### src/rtl/packet_rx_assembler.sv
// Byte-serial receive framer: assembles MSB-first bytes into one command word,
// rejects bad header/length frames and spaces good-packet pulses by MIN_GAP.
module packet_rx_assembler #(
    parameter int ADDR_WIDTH   = 8,
    parameter int DATA_WIDTH   = 32,
    parameter int PACKET_WIDTH = 8 + ADDR_WIDTH + DATA_WIDTH,
    parameter int MIN_GAP      = 3
) (
    input  logic                    clk,
    input  logic                    rst_n,
    input  logic [7:0]              rx_data,
    input  logic                    rx_valid,
    input  logic                    rx_last,
    output logic                    rx_ready,
    output logic [PACKET_WIDTH-1:0] packet_in,
    output logic                    packet_valid,
    output logic                    frame_error,
    output logic [15:0]             ok_count,
    output logic [15:0]             err_count
);
    localparam int NUM_BYTES = PACKET_WIDTH / 8;
    localparam int CW        = $clog2(NUM_BYTES + 1);
    localparam int GW        = (MIN_GAP > 1) ? $clog2(MIN_GAP) : 1;

    typedef enum logic [1:0] {S_HDR, S_BODY, S_DISCARD, S_EMIT} state_e;

    state_e                  state_q, state_d;
    logic [PACKET_WIDTH-1:0] shift_q, shift_d;
    logic [PACKET_WIDTH-1:0] pkt_q, pkt_d;
    logic [CW-1:0]           cnt_q, cnt_d, cnt_inc;
    logic [GW-1:0]           gap_q, gap_d;
    logic                    rdy_q;
    logic                    pv_q, pv_d;
    logic                    fe_q, fe_d;
    logic [15:0]             ok_q, err_q;
    logic                    acc;
    logic [PACKET_WIDTH-1:0] shift_in;

    assign acc      = rx_valid && rdy_q;
    assign cnt_inc  = cnt_q + 1'b1;
    assign shift_in = (shift_q << 8) | PACKET_WIDTH'(rx_data);

    always_comb begin
        state_d = state_q;
        shift_d = shift_q;
        pkt_d   = pkt_q;
        cnt_d   = cnt_q;
        pv_d    = 1'b0;
        fe_d    = 1'b0;
        gap_d   = (gap_q != '0) ? gap_q - 1'b1 : gap_q;
        case (state_q)
            S_HDR: begin
                if (acc) begin
                    if (rx_data == 8'hAA || rx_data == 8'hBB) begin
                        shift_d = shift_in;
                        cnt_d   = CW'(1);
                        if (rx_last) fe_d = 1'b1;
                        else         state_d = S_BODY;
                    end else begin
                        fe_d = 1'b1;
                        if (!rx_last) state_d = S_DISCARD;
                    end
                end
            end
            S_BODY: begin
                if (acc) begin
                    shift_d = shift_in;
                    cnt_d   = cnt_inc;
                    if (cnt_inc == CW'(NUM_BYTES)) begin
                        if (rx_last) begin
                            state_d = S_EMIT;
                        end else begin
                            fe_d    = 1'b1;
                            state_d = S_DISCARD;
                        end
                    end else if (rx_last) begin
                        fe_d    = 1'b1;
                        state_d = S_HDR;
                    end
                end
            end
            S_DISCARD: begin
                // the frame's error was already counted when it was detected
                if (acc && rx_last) state_d = S_HDR;
            end
            S_EMIT: begin
                if (gap_q == '0) begin
                    pkt_d   = shift_q;
                    pv_d    = 1'b1;
                    gap_d   = GW'(MIN_GAP - 1);
                    state_d = S_HDR;
                end
            end
            default: state_d = S_HDR;
        endcase
    end

    always_ff @(posedge clk or negedge rst_n) begin
        if (!rst_n) begin
            state_q <= S_HDR;
            shift_q <= '0;
            pkt_q   <= '0;
            cnt_q   <= '0;
            gap_q   <= '0;
            rdy_q   <= 1'b0;
            pv_q    <= 1'b0;
            fe_q    <= 1'b0;
            ok_q    <= '0;
            err_q   <= '0;
        end else begin
            state_q <= state_d;
            shift_q <= shift_d;
            pkt_q   <= pkt_d;
            cnt_q   <= cnt_d;
            gap_q   <= gap_d;
            rdy_q   <= (state_d != S_EMIT);
            pv_q    <= pv_d;
            fe_q    <= fe_d;
            if (pv_d && ok_q != 16'hFFFF)  ok_q  <= ok_q + 16'd1;
            if (fe_d && err_q != 16'hFFFF) err_q <= err_q + 16'd1;
        end
    end

    assign rx_ready     = rdy_q;
    assign packet_in    = pkt_q;
    assign packet_valid = pv_q;
    assign frame_error  = fe_q;
    assign ok_count     = ok_q;
    assign err_count    = err_q;
endmodule

### config.mk
export PLATFORM = asap7
export DESIGN_NAME = packet_rx_assembler
export DESIGN_NICKNAME = d
export VERILOG_FILES = /design/src/rtl/packet_rx_assembler.sv
export SDC_FILE = /design/constraint.sdc
export NUM_CORES = 1
export LEC_CHECK = 0
export ABC_AREA = 0
export BUFFER_PORTS_ARGS = -buffer_cell BUFx2_ASAP7_75t_R
export CAP_MARGIN = 20
export CORE_ASPECT_RATIO = 0.5
export CORE_MARGIN = 0.75
export CORE_UTILIZATION = 60
export CORNER = TC
export DETAILED_ROUTE_END_ITERATION = 10
export GPL_ROUTABILITY_DRIVEN = 0
export PLACE_DENSITY = 0.84
export SETUP_SLACK_MARGIN = 20.0
export SLEW_MARGIN = 20
export SYNTH_ARGS = -nofsm -noshare
export SYNTH_HDL_FRONTEND = slang
export SYNTH_SLANG_ARGS = --single-unit
### constraint.sdc
# times in ps, capacitances in fF
create_clock -name clk -period 810 [get_ports clk]
set_clock_uncertainty 10 [all_clocks]
set_input_delay 121.5 -clock clk [delete_from_list [all_inputs] [get_ports clk]]
set_output_delay 121.5 -clock clk [all_outputs]
set_load 0.5 [all_outputs]
# Yosys cells after proc, flatten, opt, wreduce, memory -nomap -nowiden
# Cells that the tools add are included.
op_classes:
  addsub: 4
  n_eq_ne: 12
  n_mux: 31
  bitwise_logic: 1
  n_reduce_logical: 11
ops:
  columns: ["op", "n"]
  rows:
  - ["two-way mux 48 bit", 3]
  - ["case mux 48 bit (2 select lines)", 1]
  - ["OR 48 x 8 -> 48 bit", 1]
  - ["adder 16 x 1 -> 16 bit (second input constant)", 2]
  - ["!= test 16 bit (second input constant)", 2]
  - ["two-way mux 2 bit", 12]
  - ["== test 8 bit (second input constant)", 2]
  - ["two-way mux 1 bit", 9]
  - ["two-way mux 3 bit", 3]
  - ["!= test 2 bit (second input constant)", 4]
  - ["case mux 2 bit (4 select lines)", 1]
  - ["case mux 3 bit (2 select lines)", 1]
  - ["== test 2 bit (second input constant)", 2]
  - ["logical AND 1 bit", 4]
  - ["logical NOT 2 bit", 2]
  - ["AND reduction 4 bit", 1]
  - ["nonzero test 2 bit", 2]
  - ["adder 3 x 1 -> 3 bit (second input constant)", 1]
  - ["== test 3 bit (second input constant)", 1]
  - ["== test 2 x 1 -> 1 bit (second input constant)", 1]
  - ["case mux 1 bit (2 select lines)", 1]
  - ["AND reduction 2 bit", 1]
  - ["subtractor 2 x 1 -> 2 bit (second input constant)", 1]
  - ["logical OR 1 bit", 1]
totals:
  reg_bits: 138
  input_bits: 12
  out_inout_bits: 83
  wordCells: 69

# Logic depth before layout (Yosys ltp)
# Gate-level depths: netlist of run 1.
depth:
  word_depth: 6
  ltp_mapped: 8

# Worst setup path after synthesis of run 1
# OpenSTA, ideal clock, no wires.
synth_timing:
  kind: "in2reg"
  start: "input rx_data[4]"
  end: "register err_q[2], in the netlist err_count[2]"
  setup_time_ps: 28.6
  arrival_time_ps: 327.3
  required_ps: 771.4
  setup_slack_ps: 444.1
  stages: 7
  path_cell_list: "XOR2x2 -> OR5x1 -> OR3x1 -> AND4x2 -> BUFx3 -> AND3x1 -> XNOR2x1"
synth_between:
  elab_chain_cells: 6
  word_cells_on_any_way: 7
  cone_classes: "eq/ne: 2; mux: 3; reduce/logical: 2"
synth_rtl:
  columns: ["item", "line", "source"]
  rows:
  - ["from (decl)", "11", "input logic [7:0] rx_data,"]
  - ["== test 8 bit", "54", "if (rx_data == 8'hAA || rx_data == 8'hBB) begin"]
  - ["logical OR 1 bit (*)", "54", null]
  - ["two-way mux 1 bit (*)", "54", null]
  - ["two-way mux 1 bit (*)", "53", "if (acc) begin"]
  - ["case mux 1 bit (2 select lines) (*)", "51", "case (state_q)"]
  - ["logical AND 1 bit (*)", "120", "if (fe_d && err_q != 16'hFFFF) err_q <= err_q + 16'd1;"]
  - ["to (signal assigned)", "120", null]
  - ["to (decl)", "35", "logic [15:0] ok_q, err_q;"]
# Every way passes the cells marked *; elsewhere a longest branch is shown, timed or not.
# A chain may end at the register's enable or synchronous reset.

# Worst setup path in the final report of run 1
layout_timing:
  start: "register gap_q[0]"
  end: "register pkt_q[2], in the netlist packet_in[2]"
layout_between:
  elab_chain_cells: 2
layout_rtl:
  columns: ["item", "line", "source"]
  rows:
  - ["from (decl)", "31", "logic [GW-1:0] gap_q, gap_d;"]
  - ["from (signal assigned)", "115", "gap_q <= gap_d;"]
  - ["logical NOT 2 bit", "87", "if (gap_q == '0) begin"]
  - ["AND reduction 2 bit (no source line)", null, null]
  - ["to (signal assigned)", "113", "pkt_q <= pkt_d;"]
  - ["to (decl)", "29", "logic [PACKET_WIDTH-1:0] pkt_q, pkt_d;"]
# No other way between the ends.

==> metrics.txt, run 1 <==
worst-margin pin slew 212.8 ps; ys async rst share 1.000; Internal Power 0.5440 mW; status completed; leakage dissipation 77.02 nW; Req. time, crit path 860 ps; period utilization 0.5348; final core occ 0.7512; Rows 31; Post-CTS Setup Bufs 0; WL final 1452 um; Tightest Hold Check Type in2reg; HPWL after detailed placement 1024 um; # diodes 0; worst vdd ir 2053 uV; worst setup path category reg2reg; synthesized area 90.34 um^2; Max Transition Viols Final 0; Final setup viols 0; Port Buffers 94; Root Buffer BUFx4; Hold Vio Cnt, Final 0; Routed WL per cell 1.659 um; commonest cells after routing, fill and taps aside 138 x DFFASRHQNx1, 138 x TIEHIx1, 94 x INVx1, 94 x BUFx2, 55 x NAND2x1; DRT iter0 DRCs 276; DRT antenna net count 0; die area 191.8 um^2; area grow syn2layout 20.64%; Clock power frac 0.249; Max Buffers Root-to-Sink 2; CTS tree built; nets 812; post-cts repair resize count 0; worst skew pair latency 82 ps; Tot GR Track Use 0.09711; share of total power in combinational logic 0.288; Worst EP arrival 484 ps; Via density 6.563; MaxCap Viol Count 0; TritonCTS Sinks 138; # hold bufs at CTS 0; Crit Path Max Fanout 57; fin crit period 433.2 ps; Syn Area/Cell 0.1588 um^2; first-pass GRT wire length 2417 um; max_slew headroom 0.3351; share of total power in sequential cells 0.462; crit path capture type register; post-synth cell types 27; number of fill cells in the layout 733; vias in the first global route 5298; Die Y 10.18 um; Most used DFF post-synth DFFASRHQNx1; pin count of the biggest net entering global routing 82; core footprint 145.1 um^2; #FFs+latches synth 138; via count 5743; yosys warns 1; Pwr per Cell Area 7172 mW/mm^2; dominant cells by area after synthesis DFFASRHQNx1 58%, OA21x2 6.0%, AOI21x1 5.8%, NAND2x1 5.3%, INVx1 4.6%; grt ovf 0; Initial Util 0.6227; Cells after Synth 569; switching power 0.2376 mW; Fmax achieved 2308 MHz; sequential area share after synthesis 0.5791; die width 18.85 um; share of cells above drive strength 1 0.3161; Pre-Repair DR Iteration Count 3; top cell type's share of synthesized area 0.5791; clock slew at the register clock pins of the worst setup and hold paths 15 ps; post-synth top area cell DFFASRHQNx1; Startpoint Class register; # IOs 95; Setup TNS 0 ps; RSZ-0062 raised after global routing no; TritonCTS buffer count 17; Net Sw Frac 0.3039; DRC Markers 0; H-tree lvl count 4
final cells by class:
type                    count  area, um^2  area share
inverters                  95       4.184     0.03839
tie cells                 138       6.036     0.05538
multi-input cells         312       32.13      0.2948
flip-flops and latches    138       52.31      0.4800
repair buffers             98       7.232     0.06635
well taps                  62       1.808     0.01659
clock inverters            11       1.225     0.01124
clock buffers              21       4.053     0.03719
power by group through the flow:
stage               Clock, mW  Sequential, mW  Combinational, mW
floorplan                   0           0.357              0.158
global placement            0           0.365              0.222
detailed placement          0           0.366              0.226
CTS                     0.196           0.362              0.227
global route            0.203           0.367              0.239
finish                  0.195           0.361              0.225
sequential cells by signal, indices dropped and copies added, names as in the netlist:
name          flops
cnt_q             3
err_count        16
frame_error       1
gap_q             2
ok_count         16
packet_in        48
packet_valid      1
rx_ready          1
shift_q          48
state_q           2
cell usage after synthesis (2+ instances only):
cell and count:
OA21x2 53, AO21x1 9, OR4x1 11, AND3x1 10
OR5x1 4, NAND3x1 2, OR2x2 4, OR3x1 11
OA211x2 2, DFFASRHQNx1 138, XNOR2x1 4, NAND2x1 55
AND2x2 46, OAI21x1 9, AND4x1 9, NOR3x1 2
XNOR2x2 17, NOR2x1 15, INVx1 95, BUFx2 22
AOI21x1 45
critical path, cell delays in order, from the launching register on:
cell and delay, ps:
DFFASRHQNx1 70, NAND2x1 29, OR3x1 51, INVx3 66
BUFx3 86, NAND2x1 26, OA21x2 26
metrics by stage:
stage	instance area, um^2	power, mW	std cells	hold WS, ps	worst slack, ps
detailed placement	103.7	0.5920	843	50.38	387.6
finish	109.0	0.7817	875	48.08	376.8
global placement	103.7	0.5872	843	49.43	389.2
floorplan	96.33	0.5145	706	46.50	444.1
global route	109.0	0.8087	875	44.21	366.0
CTS	109.0	0.7852	875	46.69	392.4
metal layers:
layer | wire, um | track usage | share of wire | vias up
M1 | - | - | - | 2118
M2 | 519 | 0.2241 | 0.36 | 3181
M3 | 711 | 0.1911 | 0.49 | 376
M4 | 156 | 0.02844 | 0.11 | 68
M5 | 64 | 0.03657 | 0.044 | 0
M6 | 0 | 0 | 0 | 0
M7 | 0 | 0 | 0 | -
worst paths after layout:
| kind | from | endpoint | slack [ps] | depth (start not counted) |
|---|---|---|---|---|
| setup / recovery | gap_q[0]$_DFF_PN0_ | packet_in[2]$_DFFE_PN0P_ | 377 | 6 |
| hold / removal | rx_last | state_q[0]$_DFF_PN0_ | 48 | 2 |
| setup reg to reg | gap_q[0]$_DFF_PN0_ | packet_in[2]$_DFFE_PN0P_ | 377 | 6 |
| hold reg to reg | shift_q[14]$_DFFE_PN0P_ | shift_q[22]$_DFFE_PN0P_ | 49 | 1 |
| max in group asynchronous | rst_n | shift_q[30]$_DFFE_PN0P_ | 553 | 2 |
| min in group asynchronous | rst_n | ok_count[8]$_DFFE_PN0P_ | 59 | 1 |
kinds of logic (layout without fill, tap and decap cells):
group                  Yosys count  after routing  synth area share
AO/OA/AOI/OAI                  118            118            0.1409
XOR/XNOR                        22             22           0.03970
buffers and inverters          118            225           0.06472
flip-flops                     138            138            0.5791
other                            1            138         0.0004842
AND/OR/NAND/NOR                172            172            0.1751
(Power assumes the default switching activity.)
==> inputs of run 2 (changes only) <==
Settings changed: CORE_UTILIZATION 60 to 58, PLACE_DENSITY 0.84 to 0.82.
Clock period 810 ps to 424 ps, I/O delays scaled along.
==> run 2 against run 1 <==
Clock power grew 86%. Utilization down 2.7 points. Die area up 3.1%. Via count is 0.45% higher. Sequential share of layout area decreased by 0.48 points. Global-route usage about the same. Highest routed layer unchanged.
==> metrics.txt, run 2 (synthesized netlist as in run 1, its figures left out) <==
status completed; post-cts repair resize count 0; share of total power in sequential cells 0.465; Max Buffers Root-to-Sink 2; worst skew pair latency 83 ps; WL final 1503 um; Initial Util 0.5939; vias in the first global route 5477; CP most frequent cell NAND2x1; Tot Pwr 1.488 mW; die area 197.7 um^2; period utilization 0.8436; Net Sw Frac 0.3079; CTS tree built; Tot GR Track Use 0.09698; crit path capture type register; Internal Power 1.030 mW; Port Buffers 94; switching power 0.4583 mW; via count 5769; Max Transition Viols Final 0; crit-path max cell delay 70 ps; leakage dissipation 78.50 nW; Pre-Repair DR Iteration Count 3; Root Buffer BUFx4; RSZ-0062 raised after global routing no; grt ovf 0; worst setup margin 66.29 ps; worst vdd ir 4116 uV; Die Y 10.33 um; Place WS 73.36 ps; number of fill cells in the layout 780; Worst EP arrival 410 ps; Crit-path slowest cell DFFASRHQNx1; Startpoint Class register; worst-margin pin slew 204.1 ps; Via density 6.489; Fmax achieved 2796 MHz; Req. time, crit path 477 ps; # IOs 95; final core occ 0.7237; Pwr per Cell Area 13520 mW/mm^2; DRC Markers 0; Routed WL per cell 1.691 um; placed inst area 104.2 um^2; worst setup path category reg2reg; Hold Vio Cnt, Final 0; crit path cell chain NAND2x1 > OR3x1 > INVx3 > BUFx10 > NAND2x1 > OA21x2; Tightest Hold Check Type in2reg; share of total power in combinational logic 0.292; area grow syn2layout 21.85%; max_slew headroom 0.3622; share of cells above drive strength 1 0.3261; Rows 32; nets 824; pin count of the biggest net entering global routing 98; Clock power frac 0.244; DRT iter0 DRCs 212; TritonCTS buffer count 17; Final setup viols 0; first-pass GRT wire length 2541 um; H-tree lvl count 4; die width 19.15 um; # diodes 0; Final Cell Area 110.1 um^2; r2r setup slk 66 ps; DRT antenna net count 0; fin crit period 357.7 ps; TritonCTS Sinks 138; core footprint 152.1 um^2; HPWL after detailed placement 1031 um; Setup TNS 0 ps; MaxCap Viol Count 0; commonest cells after routing, fill and taps aside 138 x DFFASRHQNx1, 138 x TIEHIx1, 104 x BUFx2, 94 x INVx1, 55 x NAND2x1; Crit Path Max Fanout 97; Post-CTS Setup Bufs 0; clock slew at the register clock pins of the worst setup and hold paths 16 ps
==> run 2: cell count changes in the layout (fill, tap and decap cells not counted), sizes merged <==
cell  change
INV       +1
BUF      +11
==> run 2: power groups by stage <==
stage	combinational [mW]	sequential, mW	clock (mW)
2_1_floorplan	0.301	0.682	0
3_3_place_gp	0.426	0.696	0
3_5_place_dp	0.433	0.699	0
4_1_cts	0.438	0.691	0.365
5_1_grt	0.461	0.701	0.377
6_report	0.434	0.691	0.363
==> run 2: per-stage QoR <==
step / hold slack (ps) / cells
detailed placement: 49.30 / 847
global route: 2.983 / 889
global placement: 49.78 / 847
floorplan: 32.44 / 706
finish: 5.667 / 889
CTS: 3.722 / 889
==> run 2: metal layers <==
layer  share of wire  wire length, um  up-vias  GRT usage
M1                 -                -     2142          -
M2              0.38              573     3217     0.2366
M3              0.50              750      343     0.1840
M4             0.089              134       67    0.02968
M5             0.030               45        0    0.02961
M6                 0                0        0          0
M7                 0                0        -          0
==> run 2: final timing paths <==
path                                    startpoint                   endpoint  cells past startpoint
max                             gap_q[0]$_DFF_PN0_  packet_in[29]$_DFFE_PN0P_                      6
min                                        rx_last       state_q[0]$_DFF_PN0_                      3
max reg2reg                     gap_q[0]$_DFF_PN0_  packet_in[29]$_DFFE_PN0P_                      6
min reg2reg                shift_q[19]$_DFFE_PN0P_    shift_q[27]$_DFFE_PN0P_                      1
max in group asynchronous                    rst_n    shift_q[34]$_DFFE_PN0P_                      3
min in group asynchronous                    rst_n    ok_count[6]$_DFFE_PN0P_                      2
==> run 2: repair_timing <==
item,CTS,global route
hold endpoints to repair,35,0
hold buffers,10,0
setup endpoints to repair,0,0
==> run 2: cell type report <==
type	count	area (um^2)	share of cell area
sequential	138	52.31	0.4752
multi-input combinational	312	32.13	0.2919
timing repair buffer	110	8.427	0.07656
tie	138	6.036	0.05483
inverter	95	4.184	0.03801
clock buffer	20	3.820	0.03470
tap	64	1.866	0.01695
clock inverter	12	1.298	0.01179
==> run 2: critical path: cells and delay by family (launching register included) <==
kind            cells  cell delay [ps]
compound gates      1               28
flops               1               70
simple gates        3              119
buf+inv             2               51
==> inputs of run 3 (changes only) <==
Clock period 424 ps to 365 ps, I/O delays scaled along.
==> run 3 against run 2 <==
Critical endpoint is now err_count[11]$_DFFE_PN0P_. Cell count grew 1.6%. Non-clock buffer count up 15. Routed wire length up 2.4%. Combinational power up 19%. Power up 16%. Worst setup slack lost 39 ps. Register-to-register slack got worse by 39 ps. Critical path type unchanged. Hold slack worse by 4.9 ps. Flip-flop and latch count unchanged. Highest routed layer unchanged.
==> metrics.txt, run 3 (synthesized netlist as in run 1, its figures left out) <==
status completed; delay-heaviest family, CP simple AND/OR/NAND/NOR gates; Pwr per Cell Area 15490 mW/mm^2; WL final 1539 um; nets 839; CTS tree built; TritonCTS Sinks 138; worst setup path category reg2reg; Non-Filler Instances 903; fin crit period 337.4 ps; Max Used Layer M5; Startpoint Class register; Die Y 10.33 um; M4 WL post-DR 134 um; Req. time, crit path 419 ps; CP Depth 6; post-cts repair resize count 0; crit path capture type register; M3 Wirelength 771 um; Port Buffers 94; Crit-path slowest cell DFFASRHQNx1; CP bufs+invs 0; crit-path max cell delay 69 ps; die area 197.7 um^2; grt ovf 0; Place WS 18.95 ps; Hold Vio Cnt, Final 0; Via density 6.415; core footprint 152.1 um^2; number of fill cells in the layout 755; CP most frequent cell OR4x1; reg2reg path depth 6; Root Buffer BUFx4; commonest cells after routing, fill and taps aside 138 x DFFASRHQNx1, 138 x TIEHIx1, 110 x BUFx2, 94 x INVx1, 55 x NAND2x1; Initial Util 0.5939; period utilization 0.9243; TritonCTS buffer count 17; Tightest Hold Check Type in2async; max_slew headroom 0.4527; HPWL after detailed placement 1076 um; placed inst area 104.9 um^2; Tot GR Track Use 0.09906; pin count of the biggest net entering global routing 77; reg2reg start err_count[3]$_DFFE_PN0P_; worst skew pair latency 84 ps; # diodes 0; worst setup margin 27.64 ps; share of cells above drive strength 1 0.3373; Tot Pwr 1.726 mW; RSZ-0062 raised after global routing no; area grow syn2layout 23.37%; WL M2 582 um; Fmax achieved 2964 MHz; area of the multi-input gates 32.13 um^2; Final Cell Area 111.5 um^2; final core occ 0.7327; Crit Path Max Fanout 14; MaxCap Viol Count 0; Rows 32; Max Buffers Root-to-Sink 2; Inst Count DP 853; via count 5793; crit path from err_count[3]$_DFFE_PN0P_; DRT antenna net count 0; DRC Markers 0; final hold slack 0.7463 ps; Worst EP arrival 392 ps; Max Transition Viols Final 0; Pre-Repair DR Iteration Count 3; worst-margin pin slew 175.2 ps; die width 19.15 um; Setup TNS 0 ps; crit path cell chain OR4x1 > OR5x1 > OR4x1 > AND4x2 > AND4x1 > XNOR2x2; leakage dissipation 80.61 nW; DRT iter0 DRCs 154; Routed WL per cell 1.704 um; worst vdd ir 4392 uV; # IOs 95; Storage cell area 52.31 um^2; H-tree lvl count 4; Final setup viols 0; clock slew at the register clock pins of the worst setup and hold paths 15 ps; vias in the first global route 5515; first-pass GRT wire length 2547 um
[run 3: cell count changes in the layout (fill, tap and decap cells not counted)]
cell,change
BUFx2,+6
INVx5,-1
BUFx3,+7
INVx3,-1
CKINVDCx5p33,+1
BUFx6f,+2
BUFx10,-1
INVx4,+1
[run 3: cell type report]
| class | instances | area share |
|---|---|---|
| multi-input cells | 312 | 0.2883 |
| repair buffers | 125 | 0.08765 |
| inverters | 95 | 0.03755 |
| well taps | 64 | 0.01675 |
| tie cells | 138 | 0.05416 |
| flip-flops and latches | 138 | 0.4694 |
| clock buffers | 19 | 0.03244 |
| clock inverters | 12 | 0.01374 |
[run 3: worst paths after layout]
kind | to | slack, ps
max | err_count[11]$_DFFE_PN0P_ | 28
min | packet_in[3]$_DFFE_PN0P_ | 0.7
max reg2reg | err_count[11]$_DFFE_PN0P_ | 28
min reg2reg | shift_q[24]$_DFFE_PN0P_ | 48
max in group asynchronous | cnt_q[2]$_DFFE_PN0P_ | 265
min in group clk | shift_q[3]$_DFFE_PN0P_ | 5
[run 3: power breakdown]
| group | switching [mW] | internal, mW |
|---|---|---|
| Sequential | 0.124 | 0.673 |
| Clock | 0.191 | 0.220 |
| Combinational | 0.218 | 0.299 |
| Total | 0.533 | 1.19 |
[run 3: timing repair]
action                                 CTS  global route
endpoints found under the hold margin   49             4
hold buffers                            12             4
setup endpoints to repair                0             6
setup buffers                            0             3
[run 3: worst register-to-register path, delay by kind of cell, from the launching register on]
family                    cells  stage delay [ps]
and+or+nand+nor               5              211
xor gates and xnor gates      1               29
DFF                           1               69
[run 3: layer usage]
metal	GRT usage	up-vias
M7	0	-
M6	0	0
M4	0.02749	72
M1	-	2173
M2	0.2354	3210
M5	0.03465	0
M3	0.1923	338
